==> src/rtl/psmac_operand_packer.sv <==
// psmac_operand_packer: gathers 2/4/8-bit activation/weight element pairs
// into 32-bit packed MAC operand words with per-digit sign flags and
// precision controls, handing each word out over a valid/ready handshake.
module psmac_operand_packer (
  input  logic        clk,
  input  logic        rst_n,
  input  logic        in_valid,
  output logic        in_ready,
  input  logic [7:0]  in_act,
  input  logic [7:0]  in_wt,
  input  logic        in_act_signed,
  input  logic        in_wt_signed,
  input  logic [1:0]  in_prec,
  input  logic        flush,
  output logic [31:0] ip,
  output logic [31:0] wt,
  output logic [3:0]  sx1,
  output logic [3:0]  sx2,
  output logic [3:0]  sx3,
  output logic [3:0]  sx4,
  output logic [3:0]  sy1,
  output logic [3:0]  sy2,
  output logic [3:0]  sy3,
  output logic [3:0]  sy4,
  output logic        mode1,
  output logic        mode2,
  output logic [4:0]  out_count,
  output logic        out_valid,
  input  logic        out_ready
);

  typedef enum logic [1:0] {
    PREC_8 = 2'b00,
    PREC_4 = 2'b01,
    PREC_2 = 2'b10
  } prec_t;

  // group (assembly) state
  logic [3:0]  cnt_reg;
  prec_t       grp_prec_reg;
  logic [31:0] asm_ip_reg;
  logic [31:0] asm_wt_reg;
  logic [15:0] asm_sx_reg;
  logic [15:0] asm_sy_reg;

  // issued word state
  logic [31:0] ip_reg;
  logic [31:0] wt_reg;
  logic [15:0] sx_reg;
  logic [15:0] sy_reg;
  logic        mode1_reg;
  logic        mode2_reg;
  logic [4:0]  out_count_reg;
  logic        out_valid_reg;

  // decoded beat information
  prec_t       in_prec_norm;
  prec_t       eff_prec;
  logic [3:0]  last_idx;
  logic [4:0]  word_n;
  logic [4:0]  shamt;
  logic [3:0]  top_digit;
  logic [31:0] act_elem;
  logic [31:0] wt_elem;
  logic        mode1_c;
  logic        mode2_c;
  logic [15:0] act_sgn_place;
  logic [15:0] wt_sgn_place;
  logic [31:0] ip_next;
  logic [31:0] wt_next;
  logic [15:0] sx_next;
  logic [15:0] sy_next;
  logic        out_free;
  logic        accept;
  logic        complete;
  logic        flush_issue;

  // reserved precision code 11 behaves as 8-bit
  assign in_prec_norm = (in_prec == 2'b01) ? PREC_4 :
                        (in_prec == 2'b10) ? PREC_2 : PREC_8;

  // the first beat of a group decides its precision; later beats follow the latch
  assign eff_prec = (cnt_reg == 4'd0) ? in_prec_norm : grp_prec_reg;

  // per-precision element geometry and MAC mode controls
  always_comb begin
    last_idx  = 4'd3;
    word_n    = 5'd4;
    shamt     = {cnt_reg[1:0], 3'b000};
    top_digit = {cnt_reg[1:0], 2'b11};
    act_elem  = {24'd0, in_act};
    wt_elem   = {24'd0, in_wt};
    mode1_c   = 1'b1;
    mode2_c   = 1'b1;
    case (eff_prec)
      PREC_4: begin
        last_idx  = 4'd7;
        word_n    = 5'd8;
        shamt     = {cnt_reg[2:0], 2'b00};
        top_digit = {cnt_reg[2:0], 1'b1};
        act_elem  = {28'd0, in_act[3:0]};
        wt_elem   = {28'd0, in_wt[3:0]};
        mode1_c   = 1'b1;
        mode2_c   = 1'b0;
      end
      PREC_2: begin
        last_idx  = 4'd15;
        word_n    = 5'd16;
        shamt     = {cnt_reg, 1'b0};
        top_digit = cnt_reg;
        act_elem  = {30'd0, in_act[1:0]};
        wt_elem   = {30'd0, in_wt[1:0]};
        mode1_c   = 1'b0;
        mode2_c   = 1'b0;
      end
      default: ;
    endcase
  end

  // sign flag lands only on the element's top digit
  for (genvar gi = 0; gi < 16; gi++) begin : g_sign_place
    assign act_sgn_place[gi] = in_act_signed && (top_digit == 4'(gi));
    assign wt_sgn_place[gi]  = in_wt_signed  && (top_digit == 4'(gi));
  end

  // a fresh group starts from an empty word so stale bits never leak in
  assign ip_next = ((cnt_reg == 4'd0) ? 32'd0 : asm_ip_reg) | (act_elem << shamt);
  assign wt_next = ((cnt_reg == 4'd0) ? 32'd0 : asm_wt_reg) | (wt_elem << shamt);
  assign sx_next = ((cnt_reg == 4'd0) ? 16'd0 : asm_sx_reg) | act_sgn_place;
  assign sy_next = ((cnt_reg == 4'd0) ? 16'd0 : asm_sy_reg) | wt_sgn_place;

  assign out_free    = !out_valid_reg || out_ready;
  // only the completing beat can stall, since it needs the output register
  assign in_ready    = !flush && !((cnt_reg == last_idx) && out_valid_reg && !out_ready);
  assign accept      = in_valid && in_ready;
  assign complete    = accept && (cnt_reg == last_idx);
  assign flush_issue = flush && (cnt_reg != 4'd0) && out_free;

  // assembly register and element counter
  always_ff @(posedge clk or negedge rst_n) begin
    if (!rst_n) begin
      cnt_reg      <= 4'd0;
      grp_prec_reg <= PREC_8;
      asm_ip_reg   <= 32'd0;
      asm_wt_reg   <= 32'd0;
      asm_sx_reg   <= 16'd0;
      asm_sy_reg   <= 16'd0;
    end else if (complete || flush_issue) begin
      cnt_reg    <= 4'd0;
      asm_ip_reg <= 32'd0;
      asm_wt_reg <= 32'd0;
      asm_sx_reg <= 16'd0;
      asm_sy_reg <= 16'd0;
    end else if (accept) begin
      cnt_reg    <= cnt_reg + 4'd1;
      asm_ip_reg <= ip_next;
      asm_wt_reg <= wt_next;
      asm_sx_reg <= sx_next;
      asm_sy_reg <= sy_next;
      if (cnt_reg == 4'd0) grp_prec_reg <= eff_prec;
    end
  end

  // output word register: loads on completion or flush, holds under backpressure
  always_ff @(posedge clk or negedge rst_n) begin
    if (!rst_n) begin
      ip_reg        <= 32'd0;
      wt_reg        <= 32'd0;
      sx_reg        <= 16'd0;
      sy_reg        <= 16'd0;
      mode1_reg     <= 1'b0;
      mode2_reg     <= 1'b0;
      out_count_reg <= 5'd0;
      out_valid_reg <= 1'b0;
    end else if (complete) begin
      ip_reg        <= ip_next;
      wt_reg        <= wt_next;
      sx_reg        <= sx_next;
      sy_reg        <= sy_next;
      mode1_reg     <= mode1_c;
      mode2_reg     <= mode2_c;
      out_count_reg <= word_n;
      out_valid_reg <= 1'b1;
    end else if (flush_issue) begin
      ip_reg        <= asm_ip_reg;
      wt_reg        <= asm_wt_reg;
      sx_reg        <= asm_sx_reg;
      sy_reg        <= asm_sy_reg;
      mode1_reg     <= mode1_c;
      mode2_reg     <= mode2_c;
      out_count_reg <= {1'b0, cnt_reg};
      out_valid_reg <= 1'b1;
    end else if (out_ready) begin
      out_valid_reg <= 1'b0;
    end
  end

  assign ip                   = ip_reg;
  assign wt                   = wt_reg;
  assign {sx4, sx3, sx2, sx1} = sx_reg;
  assign {sy4, sy3, sy2, sy1} = sy_reg;
  assign mode1                = mode1_reg;
  assign mode2                = mode2_reg;
  assign out_count            = out_count_reg;
  assign out_valid            = out_valid_reg;

endmodule

==> config.mk <==
export PLATFORM = asap7
export DESIGN_NAME = psmac_operand_packer
export DESIGN_NICKNAME = d
export VERILOG_FILES = /design/src/rtl/psmac_operand_packer.sv
export SDC_FILE = /design/constraint.sdc
export NUM_CORES = 1
export LEC_CHECK = 0
export BUFFER_PORTS_ARGS = -buffer_cell BUFx3_ASAP7_75t_R
export CAP_MARGIN = 20
export CORE_UTILIZATION = 59
export CORNER = WC
export DETAILED_ROUTE_END_ITERATION = 8
export PLACE_DENSITY = 0.78
export SLEW_MARGIN = 20
export SYNTH_ARGS = -nofsm -noshare
export SYNTH_HDL_FRONTEND = slang
export SYNTH_SLANG_ARGS = --single-unit
==> constraint.sdc <==
# times in ps, capacitances in fF
create_clock -name clk -period 680 [get_ports clk]
set_input_delay 204 -clock clk [delete_from_list [all_inputs] [get_ports clk]]
set_output_delay 204 -clock clk [all_outputs]
set_load 1 [all_outputs]
# [Word level (Yosys, flattened, before mapping)]
# Index checks and enable logic that the tools add are counted.
[totals] ff_bits=206 input_bits=25 output_inout_bits=105 elab_cells=137
[classes] add_sub_neg=1 eq_ne=20 shift=2 n_mux=42 bitwise_logic=5 reduce_logical=53
[ops] operator="32-bit 2-to-1 mux" n=10
[ops] operator="16-bit 2-to-1 mux" n=10
[ops] operator="32-bit OR" n=2
[ops] operator="32-bit by 5-bit << shifter with 32-bit output" n=2
[ops] operator="1-bit logical AND" n=39
[ops] operator="4-bit equality test (second input constant)" n=8
[ops] operator="16-bit OR" n=2
[ops] operator="8-bit one-hot mux with 2 select lines" n=2
[ops] operator="5-bit one-hot mux with 2 select lines" n=2
[ops] operator="4-bit by 3-bit equality test with 1-bit output (second input constant)" n=4
[ops] operator="4-bit one-hot mux with 2 select lines" n=2
[ops] operator="5-bit 2-to-1 mux" n=2
[ops] operator="1-bit 2-to-1 mux" n=9
[ops] operator="4-bit by 2-bit equality test with 1-bit output (second input constant)" n=2
[ops] operator="4-bit logical NOT" n=2
[ops] operator="4-bit 2-to-1 mux" n=2
[ops] operator="2-bit 2-to-1 mux" n=3
[ops] operator="4-bit by 1-bit adder with 4-bit output (second input constant)" n=1
[ops] operator="2-bit by 1-bit equality test with 1-bit output (second input constant)" n=2
[ops] operator="2-bit equality test (second input constant)" n=2
[ops] operator="4-bit by 1-bit equality test with 1-bit output (second input constant)" n=1
[ops] operator="4-bit equality test" n=1
[ops] operator="1-bit logical NOT" n=4
[ops] operator="2-bit nonzero test" n=2
[ops] operator="other kinds (6)" n=7

# [Depth between registers and ports, before layout]
# Gate-level depths: netlist of run 1.
[logic_depth] ltp_word=16 mapped_depth=10 depth_no_buf=6

# [Worst setup path after synthesis of run 1]
# Ideal clock, no wire load.
[synth_timing] kind="input to register" start="input in_prec[1]" end="register ip_reg[10], in the netlist ip[10]" setup_ps=37.4 arrival_time_ps=523.2 required_ps=642.6 path_slack_ps=119.5 cell_stages=8 n_path_buf=2 cell_sequence="XNOR2x2 > NAND2x1 > AO21x1 > AO211x2 > NAND2x1 > BUFx2 > BUFx3 > AOI21x1"
[synth_via] elab_chain_cells=14 word_cells_on_any_way=21 cone_classes="eq/ne: 5; shift: 1; mux: 7; bitwise: 1; reduce/logical: 7"
[synth_rtl] item="start, declared" line="13" rtl="input logic [1:0] in_prec,"
[synth_rtl] item="2-bit equality test" line="80" rtl="(in_prec == 2'b10) ? PREC_2 : PREC_8;"
[synth_rtl] item="2-bit 2-to-1 mux" line="80"
[synth_rtl] item="2-bit 2-to-1 mux (*)" line="79" rtl="assign in_prec_norm = (in_prec == 2'b01) ? PREC_4 :"
[synth_rtl] item="2-bit 2-to-1 mux (*)" line="83" rtl="assign eff_prec = (cnt_reg == 4'd0) ? in_prec_norm : grp_prec_reg;"
[synth_rtl] item="branches (longest 10 deep; another with 32-bit by 5-bit << shifter with 32-bit output)"
[synth_rtl] item="end signal, assigned" line="176" rtl="ip_reg <= ip_next;"
[synth_rtl] item="end signal, assigned" line="185" rtl="ip_reg <= asm_ip_reg;"
[synth_rtl] item="end, declared" line="47" rtl="logic [31:0] ip_reg;"
# Every way passes the cells marked *.
# A chain may end at the register's enable or synchronous reset.

# [Final worst setup path of run 1]
[layout_timing] start="register grp_prec_reg[1]" end="output in_ready"
[layout_via] elab_chain_cells=8 word_cells_on_any_way=9 cone_classes="eq/ne: 3; mux: 2; reduce/logical: 4"
[layout_rtl] item="start, declared" line="40" rtl="prec_t grp_prec_reg;"
[layout_rtl] item="start signal, assigned" line="160" rtl="if (cnt_reg == 4'd0) grp_prec_reg <= eff_prec;"
[layout_rtl] item="2-bit 2-to-1 mux (*)" line="83"
[layout_rtl] item="2-bit equality test / 2-bit by 1-bit equality test with 1-bit output (equally long branches)" line="95" rtl="case (eff_prec)"
[layout_rtl] item="4-bit one-hot mux with 2 select lines (*)" line="95"
[layout_rtl] item="4-bit equality test (*)" line="134" rtl="assign in_ready = !flush && !((cnt_reg == last_idx) && out_valid_reg && !out_ready);"
[layout_rtl] item="1-bit logical AND (*) (2 in series)" line="134"
[layout_rtl] item="1-bit logical NOT (*)" line="134"
[layout_rtl] item="1-bit logical AND (*)" line="134"
[layout_rtl] item="end, declared" line="8" rtl="output logic in_ready,"
# Mark *: on every way between the ends. The rest lies on a longest branch, timed or not.

==> impl_metrics.ini, run 1 <==
[hold_path]
min_path_type = in2async

[clocking]
cts-root-buf = BUFx4
clk_latency_ps = 139
cts_buffer_depth = 3
cts_tree = built
path_clk_slew_ps = 23
cts.hold.buffers_added = 0
cts_buffers = 24
clock-sinks = 206
cts-htree-levels = 1

[synthesis]
synth_area_um2 = 141.9
ys_seq_area_share_pct = 55.03
ys_top_cells_by_count = DFFASRHQNx1, INVx1, AND3x1
yosysTopAreaCell = DFFASRHQNx1
synth_top_cell_area_share_pct = 55.03
ys_seq_elements = 206
synth_most_common_cell = DFFASRHQNx1
ys_warn_count = 1
ys_types = 37
synthCells = 873
synthFlopType = DFFASRHQNx1
async_flop_share_pct = 100.0
synthTopCellsByArea = DFFASRHQNx1, OAI22x1, AOI21x1
syn_area_per_cell_um2 = 0.1625

[sta]
setup_slack_ps = 4.366
fin_hold_ws_ps = 74.64
rsz0062_at_grt = yes
fin_crit_sh_pct = 99.36
fmax_ghz = 1.480
setup_violations = 0
post-route-min-period_ps = 675.6
worstMarginPinSlew_ps = 240.7
hold_viol = 0
clock_skew_ps = 11.37
maxSlewHeadroom_pct = 24.78
slew_viol_final = 0

[placement]
finalWeightedCongestion = 0.5699
dp_hpwl_um = 2009
place_ws_ps = 53.15
io_buffers = 129

[detailed_routing]
wl_m4_um = 390
drt_iter0_drc = 296
ant_nets = 0
drc = 0
wl_m3_um = 1513
wl_um = 2951
first_pass_iters = 4
wirelength_m2_um = 959
wl_per_cell_um = 2.248
viasPerCell = 7.356
vias = 9659

[power_and_ir_drop]
swShare_pct = 38.50
p_int_uw = 834.8
switchingPower_uw = 523.4
p_seq_share_pct = 35.5
clkPwrFrac_pct = 16.8
powerDensity_mw_per_mm2 = 8090
vdd_drop_max_mv = 3.149
pwr-share-comb_pct = 47.7
leakage_nw = 1503

[setup_path]
crit_path_end = in_ready
path_cells = BUFx3, OA21x2, OA211x2, AND2x4, NOR2x1, BUFx3
cp_max_fo = 11
worstSetupPathType = reg2out
crit_path_max_incr_delay_ps = 110
path_depth = 6
path_delay_family = flip-flops
cp_common_cell = BUFx3
worst_ep_required_time_ps = 476
rr_startpoint = cnt_reg[2]$_DFFE_PN0P_
timing.rr.end = wt[10]$_DFFE_PN0P_
crit_path_end_kind = output port
cp_num_buf_inv = 2
r2r_slack_ps = 57
start_kind = flip-flop
r2r_cells = 8
cp_slowest_cell = DFFASRHQNx1
worstSetupStartpoint = grp_prec_reg[1]$_DFFE_PN0P_
crit_arrival_ps = 472

[global_routing]
grt.overflow.total = 0
grt_pass1_vias = 8839
grt_pass1_wl_um = 4626
grt_max_degree = 80
grt_use_total_pct = 11.58

[flow_run]
drv_cap = 0

[die]
start_util_pct = 59.70
core_um2 = 237.7
die_height_um = 17.51
die_w_um = 17.51
io_pins = 130
die_area_um2 = 306.5
num_rows = 57

[cells_and_area]
antenna_cells = 0
drive_gt1_share_pct = 21.43
seq_area_um2 = 78.09
fillers = 1217
nNetsFinal = 1210
areaGrowthSynthToFinish_pct = 18.45
multi_input_area_um2 = 50.65

[outcome]
status = finished, final reports clean
==> power by group through the flow <==
stage          logic [mW]  registers, mW  clock network, mW
6_report            0.648          0.483              0.228
5_1_grt             0.680          0.489              0.239
2_1_floorplan       0.494          0.477                  0
3_3_place_gp        0.635          0.486                  0
4_1_cts             0.646          0.483              0.229
3_5_place_dp        0.639          0.488                  0
==> cell usage in the layout (no fill, tap or decap), types with 23 or more instances in the layout <==
cell type and instances:
AO32x1 23, BUFx2 26, DFFASRHQNx1 206, NAND2x1 26, AOI21x1 83, BUFx8 32
OAI22x1 89, TIEHIx1 206, AO21x1 24, BUFx3 133, INVx1 131, AND3x1 98
==> metrics by stage <==
stage / cell area [um^2] / instances / utilization [%] / power (mW) / setup TNS, ps
after detailed placement: 160.9 / 1266 / 67.68 / 1.128 / 0
final: 168.1 / 1313 / 70.72 / 1.360 / 0
after CTS: 167.6 / 1311 / 70.51 / 1.357 / 0
after global placement: 160.9 / 1266 / 67.68 / 1.121 / 0
after floorplan: 150.9 / 1078 / - / 0.9701 / 0
after global routing: 168.1 / 1313 / 70.72 / 1.408 / -15.21
==> metal layers <==
layer  share of wire (%)  GRT usage [%]  vias to the layer above
M2                    32          27.74                     5378
M1                     -              -                     3406
M6                     0              0                        0
M7                     0              0                        -
M3                    51          24.12                      769
M5                   2.9          2.337                        0
M4                    13          2.874                      106
==> worst min path at each step <==
stage / startpoint / endpoint / cells after the start
2_1_floorplan: mode1$_DFFE_PN0P_ / mode1$_DFFE_PN0P_ / 1
3_3_place_gp: asm_wt_reg[8]$_DFFE_PN0P_ / wt[8]$_DFFE_PN0P_ / 1
3_5_place_dp: mode1$_DFFE_PN0P_ / mode1$_DFFE_PN0P_ / 1
4_1_cts: rst_n / sx_reg[5]$_DFFE_PN0P_ / 1
5_1_grt: rst_n / sx_reg[5]$_DFFE_PN0P_ / 1
6_report: rst_n / sx_reg[5]$_DFFE_PN0P_ / 1
==> cell type report <==
class / instances / area share (%)
Clock buffer: 40 / 3.730
Tie cell: 206 / 5.361
Sequential cell: 206 / 46.46
Tap cell: 114 / 1.978
Timing Repair Buffer: 165 / 8.891
Inverter: 132 / 3.444
Multi-Input combinational cell: 450 / 30.14
==> what timing repair did <==
action,in CTS,in global routing
pin swaps,2,2
endpoints found under the setup margin,1,1
gates resized for setup,4,1
setup buffers,5,0
==> cell families (layout without fill, tap and decap cells) <==
group | after synthesis | count (layout) | share of synthesized area, %
AO/OA/AOI/OAI | 269 | 269 | 23.92
buffers and inverters | 216 | 337 | 9.279
flip-flops | 206 | 206 | 55.03
AND/OR/NAND/NOR | 177 | 177 | 11.27
XOR/XNOR | 4 | 4 | 0.4624
other | 1 | 206 | 0.03083
Note: power is estimated with default switching activity, not from simulation.
==> inputs of run 2 (changes only) <==
--- a/config.mk
+++ b/config.mk
@@ -5,12 +5,13 @@
 export SDC_FILE = /design/constraint.sdc
 export NUM_CORES = 1
 export LEC_CHECK = 0
+export ABC_AREA = 1
 export BUFFER_PORTS_ARGS = -buffer_cell BUFx3_ASAP7_75t_R
 export CAP_MARGIN = 20
-export CORE_UTILIZATION = 59
+export CORE_UTILIZATION = 60
 export CORNER = WC
 export DETAILED_ROUTE_END_ITERATION = 8
-export PLACE_DENSITY = 0.78
+export PLACE_DENSITY = 0.82
 export SLEW_MARGIN = 20
 export SYNTH_ARGS = -nofsm -noshare
 export SYNTH_HDL_FRONTEND = slang
==> run 2 against run 1 <==
Effect of this change:
- the flow now finishes with violations (negative setup slack)
- critical path type unchanged
- design area up 23%
- worst hold slack better by 0.17 ps
- total power up 15%
- first-iteration DRC count down 5.1%
- final cell count up 33%
- register-to-register slack worse by 35 ps
- combinational power up 42%
- wire length up 21%
- largest power group unchanged
==> impl_metrics.ini, run 2 <==
[power_and_ir_drop]
switchingPower_uw = 725.0
pwr-share-comb_pct = 59.0
p_seq_share_pct = 23.6
vdd_drop_max_mv = 4.521
powerDensity_mw_per_mm2 = 7588
leakage_nw = 2370
clkPwrFrac_pct = 17.4
swShare_pct = 46.41
p_int_uw = 834.9

[placement]
finalWeightedCongestion = 0.5687
io_buffers = 129
place_ws_ps = -44.31
dpl_cell_area_um2 = 196.4
dp_hpwl_um = 2637

[hold_path]
hold_depth = 1
min_path_type = reg2reg

[detailed_routing]
viasPerCell = 6.787
first_pass_iters = 4
drt_iter0_drc = 281
wl_um = 3572
wirelength_m2_um = 1194
ant_nets = 0
wl_m4_um = 464
vias = 11890
wl_m3_um = 1770
drc = 0
wl_per_cell_um = 2.039

[synthesis]
synthFlopType = DFFASRHQNx1
syn_area_per_cell_um2 = 0.1399
ys_types = 25
synth_most_common_cell = INVx1
synth_top_cell_area_share_pct = 46.56
synth_area_um2 = 167.7
ys_top_cells_by_count = INVx1, DFFASRHQNx1, OAI21x1
ys_seq_area_share_pct = 46.56
yosysTopAreaCell = DFFASRHQNx1
ys_seq_elements = 206
ys_warn_count = 1
synthTopCellsByArea = DFFASRHQNx1, OAI21x1, NAND2x1
async_flop_share_pct = 100.0
synthCells = 1199

[global_routing]
grt_pass1_wl_um = 5709
grt_pass1_vias = 11008
grt.overflow.total = 0
grt_max_degree = 80
grt_use_total_pct = 12.53

[clocking]
cts_buffers = 26
path_clk_slew_ps = 24
cts_buffer_depth = 3
cts_tree = built
clock-sinks = 206
cts-root-buf = BUFx4
cts-htree-levels = 1
cts.hold.buffers_added = 0
clk_latency_ps = 142

[cells_and_area]
mostFrequentLayoutCell = INVx1
final_area_um2 = 205.9
nNetsFinal = 1635
areaGrowthSynthToFinish_pct = 22.76
drive_gt1_share_pct = 22.39
fillers = 1432
antenna_cells = 0
final_cell_mix = INVx1, DFFASRHQNx1, TIEHIx1

[setup_path]
path_cells = NAND2x2, INVx2, NAND2x2, OAI21x1, NAND2x1, AOI21x1, NOR2x1, NOR2x1, AOI21x1, BUFx3
crit_path_max_incr_delay_ps = 106
crit_path_end_kind = output port
start_kind = flip-flop
worst_ep_required_time_ps = 476
crit_arrival_ps = 554
r2r_cells = 15
cp_max_fo = 6
worstSetupPathType = reg2out
cp_num_buf_inv = 2
path_delay_family = simple AND/OR/NAND/NOR gates
cp_slowest_cell = DFFASRHQNx1
path_depth = 10

[sta]
setup_violations = 1
setup_slack_ps = -78.22
fmax_ghz = 1.319
fin_crit_sh_pct = 111.5
tns_ps = -78.22
hold_viol = 0
fin_hold_ws_ps = 74.80
worstMarginPinSlew_ps = 220.1
maxSlewHeadroom_pct = 31.22
slew_viol_final = 0
post-route-min-period_ps = 758.2
rsz0062_at_grt = yes
clock_skew_ps = 11.68

[flow_run]
drv_cap = 0

[outcome]
violations = negative setup slack
status = finished with violations

[die]
num_rows = 61
die_area_um2 = 350.4
core_um2 = 274.8
io_pins = 130
start_util_pct = 61.03
die_w_um = 18.72
die_height_um = 18.72
-- run 2: cell types whose count changed after synthesis, moves of 22 or more --
cell     change
AOI21x1     -26
AO32x1      -23
NOR2x1      +62
AND3x1      -93
OAI22x1     -86
OAI21x1    +196
INVx1       +86
AND2x2      +27
NAND2x1    +154
AOI22x1     +63
OR3x1       +22
-- run 2: timing repair --
item                                    4_1_cts  5_1_grt
gates resized for setup                       6        5
setup buffers                                 9        2
endpoints found under the setup margin       10        5
pin swaps                                    10        9
-- run 2: worst register-to-register path, stage delays in order, from the launching register on --
cell and delay [ps]:
DFFASRHQNx1 106, NAND2x2 40, INVx2 20, NAND2x2 32
OAI21x1 45, NAND2x1 43, AOI21x1 26, NOR2x1 23
NOR2x1 27, BUFx2 36, BUFx2 31, AOI21x1 41
BUFx4f 55, BUFx3 54, NAND2x1 25, OAI21x1 15
-- run 2: metal layers --
metal  GRT usage [%]  part of all wire [%]
M7                 0                     0
M6                 0                 0.028
M5             3.170                   3.9
M4             2.856                    13
M3             25.30                    50
M2             30.47                    33
-- run 2: final cells by class --
cell class | count | area, um^2 | share of cell area, %
Multi-Input combinational cell | 698 | 74.52 | 36.19
Clock inverter | 1 | 0.07290 | 0.03541
Inverter | 221 | 9.856 | 4.787
Timing Repair Buffer | 251 | 23.07 | 11.20
Clock buffer | 47 | 7.727 | 3.753
Tie cell | 206 | 9.010 | 4.376
Tap cell | 122 | 3.558 | 1.728
Sequential cell | 206 | 78.09 | 37.93
-- run 2: cell families (layout without fill, tap and decap cells) --
family | Yosys count | count (layout) | share of synthesized area, %
flip-flops | 206 | 206 | 46.56
AO/OA/AOI/OAI | 356 | 356 | 25.86
AND/OR/NAND/NOR | 341 | 341 | 18.29
XOR/XNOR | 1 | 1 | 0.09562
other | 1 | 206 | 0.02608
buffers and inverters | 294 | 520 | 9.171
-- run 2: power by group through the flow --
stage | Clock [mW] | Combinational, mW | Sequential, mW
2_1_floorplan | 0 | 0.660 | 0.365
3_3_place_gp | 0 | 0.881 | 0.373
3_5_place_dp | 0 | 0.889 | 0.374
4_1_cts | 0.273 | 0.906 | 0.369
5_1_grt | 0.284 | 0.963 | 0.373
6_report | 0.272 | 0.921 | 0.369
-- run 2: path summary, 6_finish.rpt --
path	startpoint	slack, ps	end
max	cnt_reg[0]$_DFFE_PN0P_	-78	in_ready
min	asm_wt_reg[20]$_DFFE_PN0P_	75	wt[20]$_DFFE_PN0P_
max reg2reg	cnt_reg[0]$_DFFE_PN0P_	22	wt[13]$_DFFE_PN0P_
min reg2reg	asm_wt_reg[20]$_DFFE_PN0P_	75	wt[20]$_DFFE_PN0P_
max in group asynchronous	rst_n	418	wt[9]$_DFFE_PN0P_
min in group asynchronous	rst_n	81	sy_reg[8]$_DFFE_PN0P_
-- run 2: stage by stage --
| step | instances | util [%] | power, mW |
|---|---|---|---|
| floorplan | 1404 | - | 1.025 |
| global placement | 1691 | 71.47 | 1.254 |
| detailed placement | 1691 | 71.47 | 1.264 |
| CTS | 1748 | 74.64 | 1.549 |
| global route | 1752 | 74.92 | 1.620 |
| finish | 1752 | 74.92 | 1.562 |
